[src/rtl/apbgpu_cmdq.sv]
// apbgpu_cmdq: APB-programmed command queue feeding a GPU core.
//
// Software pushes {opcode, parameters} commands through the CMD register.
// They are held in a DEPTH-entry FIFO and presented to the GPU core one at a
// time on a valid/ready handshake. STATUS reports occupancy and a sticky
// overflow flag. CTRL can flush the queue and clear the overflow flag.
//
// Ports
//   clk, n_rst             clock, asynchronous active-low reset
//   pAddr_i .. pWrite_i    APB requester side (address bits [3:2] pick the register)
//   pReady_o               APB ready; low only while a CMD write waits on a full queue
//   pDataRead_o            APB read data (zero outside ACCESS reads)
//   pSlvErr_o              APB error, only ever high in ACCESS
//   command_o              head command valid towards the GPU core
//   cmd_ready_i            GPU core takes the head command
//   opcode_o               head command opcode (zero when empty)
//   parameters_o           head command parameters (zero when empty)
module apbgpu_cmdq #(
  parameter int DEPTH         = 8,
  parameter int PARW          = 25,
  parameter int STALL_ON_FULL = 1
) (
  input  logic            clk,
  input  logic            n_rst,
  input  logic [31:0]     pAddr_i,
  input  logic [31:0]     pDataWrite_i,
  input  logic            pSel_i,
  input  logic            pEnable_i,
  input  logic            pWrite_i,
  output logic            pReady_o,
  output logic [31:0]     pDataRead_o,
  output logic            pSlvErr_o,
  output logic            command_o,
  input  logic            cmd_ready_i,
  output logic [3:0]      opcode_o,
  output logic [PARW-1:0] parameters_o
);

  localparam int AW = $clog2(DEPTH);
  localparam int CW = AW + 1;
  localparam int EW = 4 + PARW;

  typedef enum logic {
    IDLE,
    ACCESS
  } state_t;

  state_t          state_q, state_d;
  logic [AW-1:0]   wr_ptr_q, wr_ptr_d;
  logic [AW-1:0]   rd_ptr_q, rd_ptr_d;
  logic [CW-1:0]   count_q, count_d;
  logic            overflow_q, overflow_d;
  logic [EW-1:0]   mem_q [DEPTH];

  logic            access;
  logic [1:0]      reg_sel;
  logic            empty;
  logic            full;
  logic            pop;
  logic            cmd_wr;
  logic            ctrl_wr;
  logic            stall;
  logic            drop;
  logic            push;
  logic            flush;
  logic            clr_ovf;
  logic            bad_access;
  logic [EW-1:0]   head;
  logic [EW-1:0]   push_data;
  logic [31:0]     status;
  logic            unused_ok;

  // Address bits outside [3:2] and write-data bits [27:PARW] carry no meaning.
  assign unused_ok = ^{pAddr_i[31:4], pAddr_i[1:0], pDataWrite_i};

  assign empty     = (count_q == '0);
  assign full      = (count_q == CW'(DEPTH));
  assign command_o = !empty;
  assign pop       = command_o && cmd_ready_i;

  // Head comes from storage only, so a push never falls through in its own cycle.
  assign head         = mem_q[rd_ptr_q];
  assign opcode_o     = empty ? 4'd0 : head[EW-1 -: 4];
  assign parameters_o = empty ? '0 : head[PARW-1:0];

  // An access only counts while the requester keeps the transfer alive.
  assign access  = (state_q == ACCESS) && pSel_i && pEnable_i;
  assign reg_sel = pAddr_i[3:2];
  assign cmd_wr  = access && pWrite_i && (reg_sel == 2'd0);
  assign ctrl_wr = access && pWrite_i && (reg_sel == 2'd2);

  // A same-cycle pop frees a slot, so a full queue only blocks without one.
  // pReady_o must see this cycle's pop, which is why it is combinational.
  assign stall    = cmd_wr && (STALL_ON_FULL != 0) && full && !pop;
  assign drop     = cmd_wr && (STALL_ON_FULL == 0) && full && !pop;
  assign pReady_o = !stall;
  assign push     = cmd_wr && (!full || pop);

  assign flush   = ctrl_wr && pDataWrite_i[0];
  assign clr_ovf = ctrl_wr && pDataWrite_i[1];

  assign push_data = {pDataWrite_i[31:28], pDataWrite_i[PARW-1:0]};

  assign bad_access = access && ((reg_sel == 2'd3) ||
                                 ((reg_sel == 2'd2) && !pWrite_i) ||
                                 ((reg_sel == 2'd1) && pWrite_i));
  assign pSlvErr_o  = bad_access || drop;

  assign status      = {overflow_q, 21'd0, full, empty, 8'(count_q)};
  assign pDataRead_o = (access && !pWrite_i && (reg_sel == 2'd1)) ? status : 32'd0;

  // Next-state: APB phase, FIFO pointers/count, sticky overflow.
  // A flush overrides any push or pop landing in the same cycle.
  always_comb begin
    state_d    = state_q;
    wr_ptr_d   = wr_ptr_q;
    rd_ptr_d   = rd_ptr_q;
    count_d    = count_q;
    overflow_d = overflow_q;

    unique case (state_q)
      IDLE:    if (pSel_i && !pEnable_i) state_d = ACCESS;
      ACCESS:  if (!access || pReady_o) state_d = IDLE;
      default: state_d = IDLE;
    endcase

    if (flush) begin
      wr_ptr_d = '0;
      rd_ptr_d = '0;
      count_d  = '0;
    end else begin
      if (push) wr_ptr_d = wr_ptr_q + AW'(1);
      if (pop)  rd_ptr_d = rd_ptr_q + AW'(1);
      if (push && !pop)      count_d = count_q + CW'(1);
      else if (pop && !push) count_d = count_q - CW'(1);
    end

    if (clr_ovf)   overflow_d = 1'b0;
    else if (drop) overflow_d = 1'b1;
  end

  always_ff @(posedge clk or negedge n_rst) begin
    if (!n_rst) begin
      state_q    <= IDLE;
      wr_ptr_q   <= '0;
      rd_ptr_q   <= '0;
      count_q    <= '0;
      overflow_q <= 1'b0;
    end else begin
      state_q    <= state_d;
      wr_ptr_q   <= wr_ptr_d;
      rd_ptr_q   <= rd_ptr_d;
      count_q    <= count_d;
      overflow_q <= overflow_d;
    end
  end

  // Storage is not reset; only the count decides which entries are live.
  always_ff @(posedge clk) begin
    if (push && !flush) mem_q[wr_ptr_q] <= push_data;
  end

endmodule

[config.mk]
export PLATFORM = ihp-sg13g2
export DESIGN_NAME = apbgpu_cmdq
export DESIGN_NICKNAME = d
export VERILOG_FILES = /design/src/rtl/apbgpu_cmdq.sv
export SDC_FILE = /design/constraint.sdc
export NUM_CORES = 1
export LEC_CHECK = 0
export ABC_CLOCK_PERIOD_IN_PS = 1900
export BUFFER_PORTS_ARGS = -buffer_cell sg13g2_buf_2
export CAP_MARGIN = 10
export CORE_AREA = 22 22 211 214
export CTS_BUF_LIST = sg13g2_buf_4 sg13g2_buf_8
export CTS_CLUSTER_SIZE = 6
export DETAILED_ROUTE_END_ITERATION = 10
export DIE_AREA = 0 0 233 236
export PLACE_DENSITY = 0.94
export SKIP_LAST_GASP = 1
export SYNTH_ARGS = -nofsm -noshare
export SYNTH_HDL_FRONTEND = slang
export SYNTH_SLANG_ARGS = --single-unit
[constraint.sdc]
create_clock -name clk -period 1.9 [get_ports clk]
set_input_delay 0.285 -clock clk [delete_from_list [all_inputs] [get_ports clk]]
set_output_delay 0.285 -clock clk [all_outputs]
set_load 0.05 [all_outputs]
[ihp-sg13g2_excerpts/config.mk]
# Some lines of ihp-sg13g2/config.mk
# The design's config.mk overrides what is set with ?=.
export DONT_USE_CELLS += \
sg13g2_lgcp_1 \
sg13g2_sighold \
sg13g2_slgcp_1 \
sg13g2_dfrbp_2
export CORE_MARGIN ?= 17.5
export PLACE_DENSITY ?= 0.65
export MIN_ROUTING_LAYER    ?= Metal2
export MAX_ROUTING_LAYER    ?= Metal5
[ihp-sg13g2_excerpts/tech.lef]
# Some lines of ihp-sg13g2/lef/sg13g2_tech.lef
LAYER Metal2
  TYPE ROUTING ;
  DIRECTION VERTICAL ;
  PITCH 0.48 ;
  WIDTH 0.20 ;
END Metal2
LAYER Metal3
  TYPE ROUTING ;
  DIRECTION HORIZONTAL ;
  PITCH 0.42 ;
  WIDTH 0.20 ;
END Metal3
LAYER Metal4
  TYPE ROUTING ;
  DIRECTION VERTICAL ;
  PITCH 0.48 ;
  WIDTH 0.20 ;
END Metal4
LAYER Metal5
  TYPE ROUTING ;
  DIRECTION HORIZONTAL ;
  PITCH 0.42 ;
  WIDTH 0.20 ;
END Metal5
# Some lines of ihp-sg13g2/lef/sg13g2_stdcell.lef
SITE CoreSite
  CLASS CORE ;
  SIZE 0.48 BY 3.78 ;
END CoreSite
[ihp-sg13g2_excerpts/setRC.tcl]
# Some lines of ihp-sg13g2/setRC.tcl
# Resistance in kohm and capacitance in pF, per um of wire. Final timing uses extracted values instead.
set_layer_rc -layer Metal2 -resistance 2.53519E-03 -capacitance 1.69121E-04
set_layer_rc -layer Metal3 -resistance 1.54329E-03 -capacitance 1.82832E-04
set_layer_rc -layer Metal4 -resistance 6.31424E-04 -capacitance 1.66454E-04
set_layer_rc -layer Metal5 -resistance 6.84051E-04 -capacitance 8.57431E-05
set_wire_rc -signal -resistance 2.07259E-03 -capacitance 1.73072E-04
set_wire_rc -clock -resistance 2.48603E-03 -capacitance 1.44812E-04
[ihp-sg13g2_excerpts/cells.lib]
/* Excerpt of the cell library that the flow read, with its values unchanged. It holds, for a
   selection of cell families, the type with the most instances after synthesis. Some cells of the
   worst setup path after layout are included. Some of that path's arcs have their delay table, with
   only the index points near the path's slews and loads. Of an arc's conditions, only those that
   set its delay on the path are kept. The other tables are samples, cut to their first index
   points. Other cells, attributes and tables are omitted. */
/* ihp-sg13g2/lib/sg13g2_stdcell_typ_1p20V_25C.lib */
library (sg13g2_stdcell_typ_1p20V_25C) {
  delay_model : table_lookup;
  capacitive_load_unit (1,pf);
  leakage_power_unit : "1pW";
  time_unit : "1ns";
  voltage_unit : "1V";
  input_threshold_pct_fall : 50;
  input_threshold_pct_rise : 50;
  nom_temperature : 25;
  nom_voltage : 1.2;
  output_threshold_pct_fall : 50;
  output_threshold_pct_rise : 50;
  slew_lower_threshold_pct_fall : 20;
  slew_lower_threshold_pct_rise : 20;
  slew_upper_threshold_pct_fall : 80;
  slew_upper_threshold_pct_rise : 80;
  operating_conditions (sg13g2_stdcell_typ_1p20V_25C) {
    process : 1;
    temperature : 25;
    voltage : 1.2;
  }
  lu_table_template (TIMING_DELAY_7x7ds1) {
    variable_1 : input_net_transition;
    variable_2 : total_output_net_capacitance;
  }
  power_lut_template (passive_POWER_7x1ds1) {
    variable_1 : input_transition_time;
  }
  cell (sg13g2_a21oi_1) {
    area : 9.072;
    pin (Y) {
      direction : "output";
      function : "!((A1*A2)+B1)";
      max_capacitance : 0.3;
      timing () {
        related_pin : "A2";
        timing_sense : negative_unate;
        timing_type : combinational;
        cell_fall (TIMING_DELAY_7x7ds1) {
          index_1 ("0.0186, 0.0966");
          index_2 ("0.001, 0.0234, 0.039");
          values ( \
            "0.0437264, 0.138243, 0.202253", \
            "0.0725252, 0.175583, 0.240124" \
          );
        }
      }
    }
    pin (A1) {
      direction : "input";
      capacitance : 0.00301392;
    }
    pin (A2) {
      direction : "input";
      capacitance : 0.00304949;
    }
    pin (B1) {
      direction : "input";
      capacitance : 0.00287829;
    }
  }
  cell (sg13g2_buf_1) {
    area : 7.2576;
    cell_leakage_power : 110.317;
    pin (X) {
      direction : "output";
      function : "A";
      max_capacitance : 0.3;
      timing () {
        related_pin : "A";
        timing_sense : positive_unate;
        timing_type : combinational;
        cell_rise (TIMING_DELAY_7x7ds1) {
          index_1 ("0.0186, 0.0966");
          index_2 ("0.0234, 0.039");
          values ( \
            "0.115315, 0.158891", \
            "0.149228, 0.192875" \
          );
        }
      }
    }
    pin (A) {
      direction : "input";
      capacitance : 0.00226339;
    }
  }
  cell (sg13g2_dfrbpq_1) {
    area : 48.9888;
    cell_leakage_power : 510.516;
    pin (Q) {
      direction : "output";
      function : "IQ";
      max_capacitance : 0.3;
    }
    pin (CLK) {
      direction : "input";
      capacitance : 0.00276968;
      internal_power () {
        rise_power (passive_POWER_7x1ds1) {
          index_1 ("0.0186, 0.0966, 0.174");
          values ( \
            "0.0110468, 0.0106605, 0.0106869" \
          );
        }
      }
    }
    pin (D) {
      direction : "input";
      capacitance : 0.00141962;
    }
    pin (RESET_B) {
      direction : "input";
      capacitance : 0.00508666;
    }
    ff (IQ,IQN) {
      clear : "RESET_B'";
      clocked_on : "CLK";
      next_state : "D";
    }
  }
  cell (sg13g2_dfrbpq_2) {
    area : 50.8032;
    pin (Q) {
      direction : "output";
      function : "IQ";
      max_capacitance : 0.6;
      timing () {
        related_pin : "CLK";
        timing_sense : non_unate;
        timing_type : rising_edge;
        cell_rise (TIMING_DELAY_7x7ds1) {
          index_1 ("0.0186, 0.0966");
          index_2 ("0.001, 0.0468, 0.078");
          values ( \
            "0.167479, 0.239245, 0.282804", \
            "0.205028, 0.276785, 0.320311" \
          );
        }
      }
    }
    pin (CLK) {
      direction : "input";
      capacitance : 0.00277906;
    }
    pin (D) {
      direction : "input";
      capacitance : 0.00142328;
    }
    pin (RESET_B) {
      direction : "input";
      capacitance : 0.00513072;
    }
    ff (IQ,IQN) {
      clear : "RESET_B'";
      clocked_on : "CLK";
      next_state : "D";
    }
  }
  cell (sg13g2_mux2_1) {
    area : 18.144;
    cell_leakage_power : 246.339;
    pin (X) {
      direction : "output";
      function : "(!S*A0)+(S*A1)";
      max_capacitance : 0.3;
    }
    pin (A0) {
      direction : "input";
      capacitance : 0.00278055;
    }
    pin (A1) {
      direction : "input";
      capacitance : 0.00288461;
    }
    pin (S) {
      direction : "input";
      capacitance : 0.00505031;
    }
  }
  cell (sg13g2_mux4_1) {
    area : 38.1024;
    pin (X) {
      direction : "output";
      function : "(A0*(!S0*!S1))+(A1*(S0*!S1))+(A2*(!S0*S1))+(A3*(S0*S1))";
      max_capacitance : 0.3;
      timing () {
        related_pin : "S0";
        timing_sense : negative_unate;
        timing_type : combinational;
        when : "(A2 * !A3 * S1)";
        cell_fall (TIMING_DELAY_7x7ds1) {
          index_1 ("0.0186, 0.0966, 0.174");
          index_2 ("0.001, 0.0234, 0.039");
          values ( \
            "0.194835, 0.275779, 0.316005", \
            "0.234428, 0.315231, 0.355565", \
            "0.259685, 0.3404, 0.380296" \
          );
        }
      }
    }
    pin (A0) {
      direction : "input";
      capacitance : 0.0027824;
    }
    pin (A1) {
      direction : "input";
      capacitance : 0.00275974;
    }
    pin (A2) {
      direction : "input";
      capacitance : 0.00278105;
    }
    pin (A3) {
      direction : "input";
      capacitance : 0.00284281;
    }
    pin (S0) {
      direction : "input";
      capacitance : 0.00824878;
    }
    pin (S1) {
      direction : "input";
      capacitance : 0.00501805;
    }
  }
  cell (sg13g2_nand2b_1) {
    area : 9.072;
    cell_leakage_power : 128.618;
    pin (Y) {
      direction : "output";
      function : "!(!A_N*B)";
      max_capacitance : 0.3;
      timing () {
        related_pin : "B";
        timing_sense : negative_unate;
        timing_type : combinational;
        cell_rise (TIMING_DELAY_7x7ds1) {
          index_1 ("0.0186, 0.0966, 0.174");
          index_2 ("0.001, 0.0234");
          values ( \
            "0.0261567, 0.0904872", \
            "0.0523392, 0.133828", \
            "0.0661732, 0.168479" \
          );
        }
      }
    }
    pin (A_N) {
      direction : "input";
      capacitance : 0.00224218;
    }
    pin (B) {
      direction : "input";
      capacitance : 0.00302537;
    }
  }
}
# --- After elaboration in Yosys (flattened, before gate mapping) ---
# Memory sizes are Yosys's and may differ from the RTL's.
# Index checks and enable logic that the tools add are counted.
op_classes:
  add_sub_neg: 4
  n_eq_ne: 4
  mux: 16
  bitwise: 1
  reduce_logical: 38
op_table:
  columns: ["op", "n"]
  rows:
  - ["$mux 32", 1]
  - ["$mux 25", 1]
  - ["$logic_and 1x1->1", 20]
  - ["$mux 4", 4]
  - ["$mux 3", 4]
  - ["$logic_not 1->1", 9]
  - ["$add 3x1->3 const B", 2]
  - ["$mux 1", 5]
  - ["$add 4x1->4 const B", 1]
  - ["$eq 2x2->1 const B", 2]
  - ["$eq 4x4->1 const B", 1]
  - ["$logic_not 4->1", 1]
  - ["$logic_or 1x1->1", 4]
  - ["$reduce_bool 2->1", 2]
  - ["$sub 4x1->4 const B", 1]
  - ["$reduce_bool 3->1", 1]
  - ["$eq 2x1->1 const B", 1]
  - ["$logic_not 2->1", 1]
  - ["$pmux 1 s2", 1]
  - ["$not 1->1", 1]
totals:
  regBits: 12
  ramBits: 232
  memories: 1
mem_list:
  columns: ["memory", "depth", "word_bits", "read_ports", "rd_clocked_by_memory_dff", "wr", "line_no", "source"]
  rows:
  - ["mem_q", 8, 29, 1, 0, 1, "53", "logic [EW-1:0] mem_q [DEPTH];"]

# --- Depth between registers and ports, before layout ---
depth:
  depth_word: 10
  depth_mapped: 10
  depth_no_buf: 5

# --- Least setup slack after synthesis ---
# No wires, ideal clock.
synth_timing:
  path_kind: "reg-to-output"
  from: "register rd_ptr_q[2]"
  to: "output parameters_o[15]"
  t_arrival_ps: 1302
  slack_ps: 313
  stages_incl_launch_ff: 7
  path_buffers: 3
  cell_sequence: "dfrbpq_1 buf_1 buf_2 buf_2 mux4_1 nand2_1 a21oi_1"
synth_between:
  elab_chain_cells: 2
synth_lines:
  columns: ["element", "line_no", "source"]
  rows:
  - ["start: declaration", "50", "logic [AW-1:0] rd_ptr_q, rd_ptr_d;"]
  - ["start signal: assignment", "152", "rd_ptr_q <= rd_ptr_d;"]
  - ["$mem_v2 8x29", null, null]
  - ["$mux 25", "84", "assign parameters_o = empty ? '0 : head[PARW-1:0];"]
  - ["end: declaration", "36", "output logic [PARW-1:0] parameters_o"]
# Every way passes these cells.

# --- Worst setup path in the final report ---
layout_timing:
  from: "register rd_ptr_q[2]"
  to: "output opcode_o[0]"
layout_between:
  elab_chain_cells: 2
layout_lines:
  columns: ["element", "line_no", "source"]
  rows:
  - ["$mem_v2 8x29", null, null]
  - ["$mux 4", "83", "assign opcode_o = empty ? 4'd0 : head[EW-1 -: 4];"]
  - ["end: declaration", "35", "output logic [3:0] opcode_o,"]
# Every way passes these cells.

# --- The excerpt's cells in the synthesized netlist ---
synth_cells_by_type:
  columns: ["lib_cell", "n", "area_um2"]
  rows:
  - ["dfrbpq_1", 243, 11904.3]
  - ["mux2_1", 234, 4245.7]
  - ["buf_1", 84, 609.6]
  - ["mux4_1", 58, 2209.9]
  - ["nand2b_1", 34, 308.4]
  - ["a21oi_1", 33, 299.4]
  - ["types not in the excerpt (25)", 138, 1500.5]
  - ["all cells", 824, 21077.8]

# --- Cell delays on the worst setup path of the routed design ---
# Loads are pin plus wire capacitance. Wire resistance can move a delay away from a plain table lookup.
layout_launch:
  path_kind: "reg-to-output"
  launch_clock_arrival_ns: 0.2816
layout_path_arcs:
  columns: ["lib_cell", "pins", "edge_in_out", "wire_delay_in_ns", "in_slew_ns", "fanout", "load_pF", "arc_delay_ns", "t_out_ns"]
  rows:
  - ["dfrbpq_2", "CLK -> Q", "rise -> rise", 0.0000, 0.0294, 7, 0.0656, 0.2695, 0.5512]
  - ["buf_4", "A -> X", "rise -> rise", 0.0022, 0.1397, 6, 0.0729, 0.1886, 0.7419]
  - ["buf_1", "A -> X", "rise -> rise", 0.0017, 0.0897, 3, 0.0378, 0.1863, 0.9299]
  - ["mux4_1", "S0 -> X", "rise -> fall", 0.0003, 0.1595, 1, 0.0072, 0.2771, 1.2073]
  - ["nand2b_1", "B -> Y", "fall -> rise", 0.0001, 0.0506, 1, 0.0071, 0.0564, 1.2638]
  - ["a21oi_1", "A2 -> Y", "rise -> fall", 0.0001, 0.0473, 1, 0.0083, 0.0860, 1.3499]
  - ["buf_2", "A -> X", "fall -> fall", 0.0001, 0.0686, 1, 0.0554, 0.1557, 1.5057]
layout_capture:
  t_arrival_ns: 1.5068
  required_time_ns: 1.6150
  slack_ns: 0.1082

==> results.sh <==
export IMPL_grt_total_usage_pct=9.37
export IMPL_first_global_vias=7747
export IMPL_area_growth_synth_to_final_pct=17.5
export IMPL_criticalPathCategory="reg -> out"
export IMPL_fp_dieW_um=233
export IMPL_nets=1247
export IMPL_clk_pin_slew_ns=0.03
export IMPL_power_density_cell_area_mw_per_mm2=557
export IMPL_die_y_um=236
export IMPL_report_final_slew_viol_count=0
export IMPL_critPathMaxFanout=7
export IMPL_period_share_pct=94.3
export IMPL_drtIter0Drc=460
export IMPL_leakagePower_uw=0.869
export IMPL_worst_path_max_delay_cell="mux4_1"
export IMPL_synth_warning_count=1
export IMPL_wire_length_on_metal2_um=21100
export IMPL_cpLargestDelayFamily="buffers and inverters"
export IMPL_report_final_hold_viol_count=0
export IMPL_least_margin_pin_slew_ns=0.325
export IMPL_crit_path_cell_trace="buf_4 > buf_1 > mux4_1 > nand2b_1 > a21oi_1 > buf_2"
export IMPL_cts_path_max_buffers=3
export IMPL_fin_worst_hold_slack_ns=0.193
export IMPL_status="complete, no violations"
export IMPL_critPathCaptureType="output pin"
export IMPL_detailroute_wirelength_metal4_um=1730
export IMPL_synthesis_instances=824
export IMPL_setup_viol=0
export IMPL_ys_seq_elements=243
export IMPL_max_cap_viols=0
export IMPL_tritoncts_num_buffers=50
export IMPL_synth_distinct_cells=31
export IMPL_postCtsHoldBufs=0
export IMPL_grt_max_degree=9
export IMPL_fin_worst_skew_ns=0.00619
export IMPL_number_of_drc_violations_after_detailed_routing=0
export IMPL_design_die_area_mm2=0.0550
export IMPL_antenna_found_initial=0
export IMPL_finalSetupTns_ns=0
export IMPL_final_layout_size_suffix_gt1_share_pct=15.7
export IMPL_power_ir_vdd_worst_mv=4.85
export IMPL_io_pin_count=134
export IMPL_fanout_violations=0
export IMPL_worstSetupStartpointType="flop"
export IMPL_worst_endpoint_arrival_ns=1.51
export IMPL_timing_final_crit_period_ns=1.79
export IMPL_worst_slew_margin_rel_pct=87.0
export IMPL_num_fill_cells=1389
export IMPL_first_pass_iteration_count_of_the_detailed_router=4
export IMPL_timing_critical_path_buf_inv=3
export IMPL_clkSinkCount=243
export IMPL_synth_yosys_seq_area_share_pct=56.5
export IMPL_maximum_clock_frequency_ghz=0.558
export IMPL_routedWlPerCell_um=33.0
export IMPL_route_metal3_wl_um=16200
export IMPL_route_antenna_remaining_nets=0
export IMPL_timing_critical_path_required_ns=1.62
export IMPL_cts_tree="built"
export IMPL_hold_class="in -> reg"
export IMPL_synthesis_area_per_instance_um2=25.6
export IMPL_grt_pass1_wl_um=59200
export IMPL_core_region_area_mm2=0.0357
export IMPL_effective_utilization_at_floorplan_pct=59.1
export IMPL_clockRootBuffer="buf_8"
export IMPL_clock_latency_on_the_worst_skew_pair_ns=0.29
export IMPL_dp_hpwl_um=27300
export IMPL_grt_remaining_overflow=0
export IMPL_routed_via_count=7144
export IMPL_placement_rows=50
export IMPL_n_antenna_cell=0
export IMPL_routed_wirelength_um=39000
export IMPL_syn_area_mm2=0.0211
export IMPL_port_buffers=74
export IMPL_n_tap_cell=0
export IMPL_worst_path_largest_cell_delay_ns=0.28
export IMPL_cts_max_level=3
export IMPL_gp_routability_congestion=0.539
export IMPL_avgViaCountPerCell=6.04
export IMPL_grt_setup_unrepaired="yes"
## stage by stage
stage	utilization, %	setup slack, ns	power [uW]	std cells	cell area, um^2
floorplan	-	0.313	9600	1080	22900
CTS	69.4	0.0450	13800	1183	24700
detailed placement	65.6	0.0215	10200	1125	23400
global placement	65.6	0.0732	10100	1125	23400
global route	69.5	-0.000369	14100	1183	24800
finish	69.5	0.108	13800	1183	24800
## power by group
part | internal, uW | total [uW] | switching (uW)
clock network | 2240 | 3640 | 1400
logic | 1750 | 2850 | 1110
registers | 7180 | 7310 | 138
## per-layer routing
metal	vias to the layer above	part of all wire, %	GRT usage (%)
Metal1	3628	-	-
Metal2	3306	54	24.7
Metal3	210	42	13.8
Metal4	0	4.4	0.381
Metal5	-	0	0
## path summary, 6_finish.rpt
kind / startpoint / depth (start not counted) / to / slack [ns]
max in group asynchronous: n_rst / 2 / wr_ptr_q[2]$_DFFE_PN0P_ / 1.40
max reg2reg: state_q$_DFF_PN0_ / 6 / mem_q[7][4]$_DFFE_PP_ / 0.18
min reg2reg: state_q$_DFF_PN0_ / 1 / state_q$_DFF_PN0_ / 0.28
min in group asynchronous: n_rst / 1 / count_q[3]$_DFFE_PN0P_ / 0.20
min: pSel_i / 3 / state_q$_DFF_PN0_ / 0.19
max: rd_ptr_q[2]$_DFFE_PN0P_ / 6 / opcode_o[0] / 0.11
## layout make-up
cell class	instances	area, um^2	share of cell area (%)
clock buffer	58	1370	5.52
timing repair buffer	163	1600	6.45
sequential	243	11900	48.1
inverter	7	38.1	0.154
multi-input combinational	454	7990	32.2
tie	258	1870	7.56
## state kept, by name, indices dropped and copies added (netlist names)
| signal | count |
|---|---|
| count_q | 4 |
| mem_q | 232 |
| rd_ptr_q | 3 |
| state_q | 1 |
| wr_ptr_q | 3 |
## cells in the final DEF (no fill, tap or decap), drive strengths merged
cell type and n:
o21ai 6, nand4 2, a22oi 1, nor2 10, nor2b 2, nand2 34, nor4 5, xnor2 3
nand3b 1, nand2b 34, inv 7, a21oi 33, dfrbpq 243, xor2 3, nand3 8, mux4 58
tiehi 232, or3 1, and2 6, mux2 234, tielo 26, buf 221, nor3 10, or2 1
a221oi 2
## synthesized netlist by cell type (all sizes together)
library cell	n	share of area [%]
a21oi	33	1.4
a221oi	2	0.14
a22oi	1	0.051
and2	6	0.26
buf	118	5.5
dfrbpq	243	56
inv	7	0.18
mux2	234	20
mux4	58	10
nand2	34	1.2
nand2b	34	1.5
nand3	8	0.34
nand3b	1	0.060
nand4	2	0.10
nor2	10	0.36
nor2b	2	0.086
nor3	10	0.67
nor4	5	0.26
o21ai	6	0.26
or2	1	0.043
or3	1	0.060
tiehi	1	0.034
tielo	1	0.034
xnor2	3	0.21
xor2	3	0.21
## timing repair
action / in CTS / in global routing
setup endpoints to repair: 1 / 7
setup buffers: 0 / 0
resized for setup: 1 / 3
## worst min-delay path: stages
cell and delay [ns]:
buf_2 0.06, nand2b_1 0.04, o21ai_1 0.05
## cells by family (layout without fill, tap and decap cells)
group / Yosys count / after routing / synth area share [%]
mux: 292 / 292 / 30.6
flops: 243 / 243 / 56.5
buf+inv: 125 / 228 / 5.66
simple gates: 114 / 114 / 4.88
compound gates: 42 / 42 / 1.87
xor+xnor: 6 / 6 / 0.413
other cells: 2 / 258 / 0.0689
Note: power is estimated with default switching activity, not from simulation.
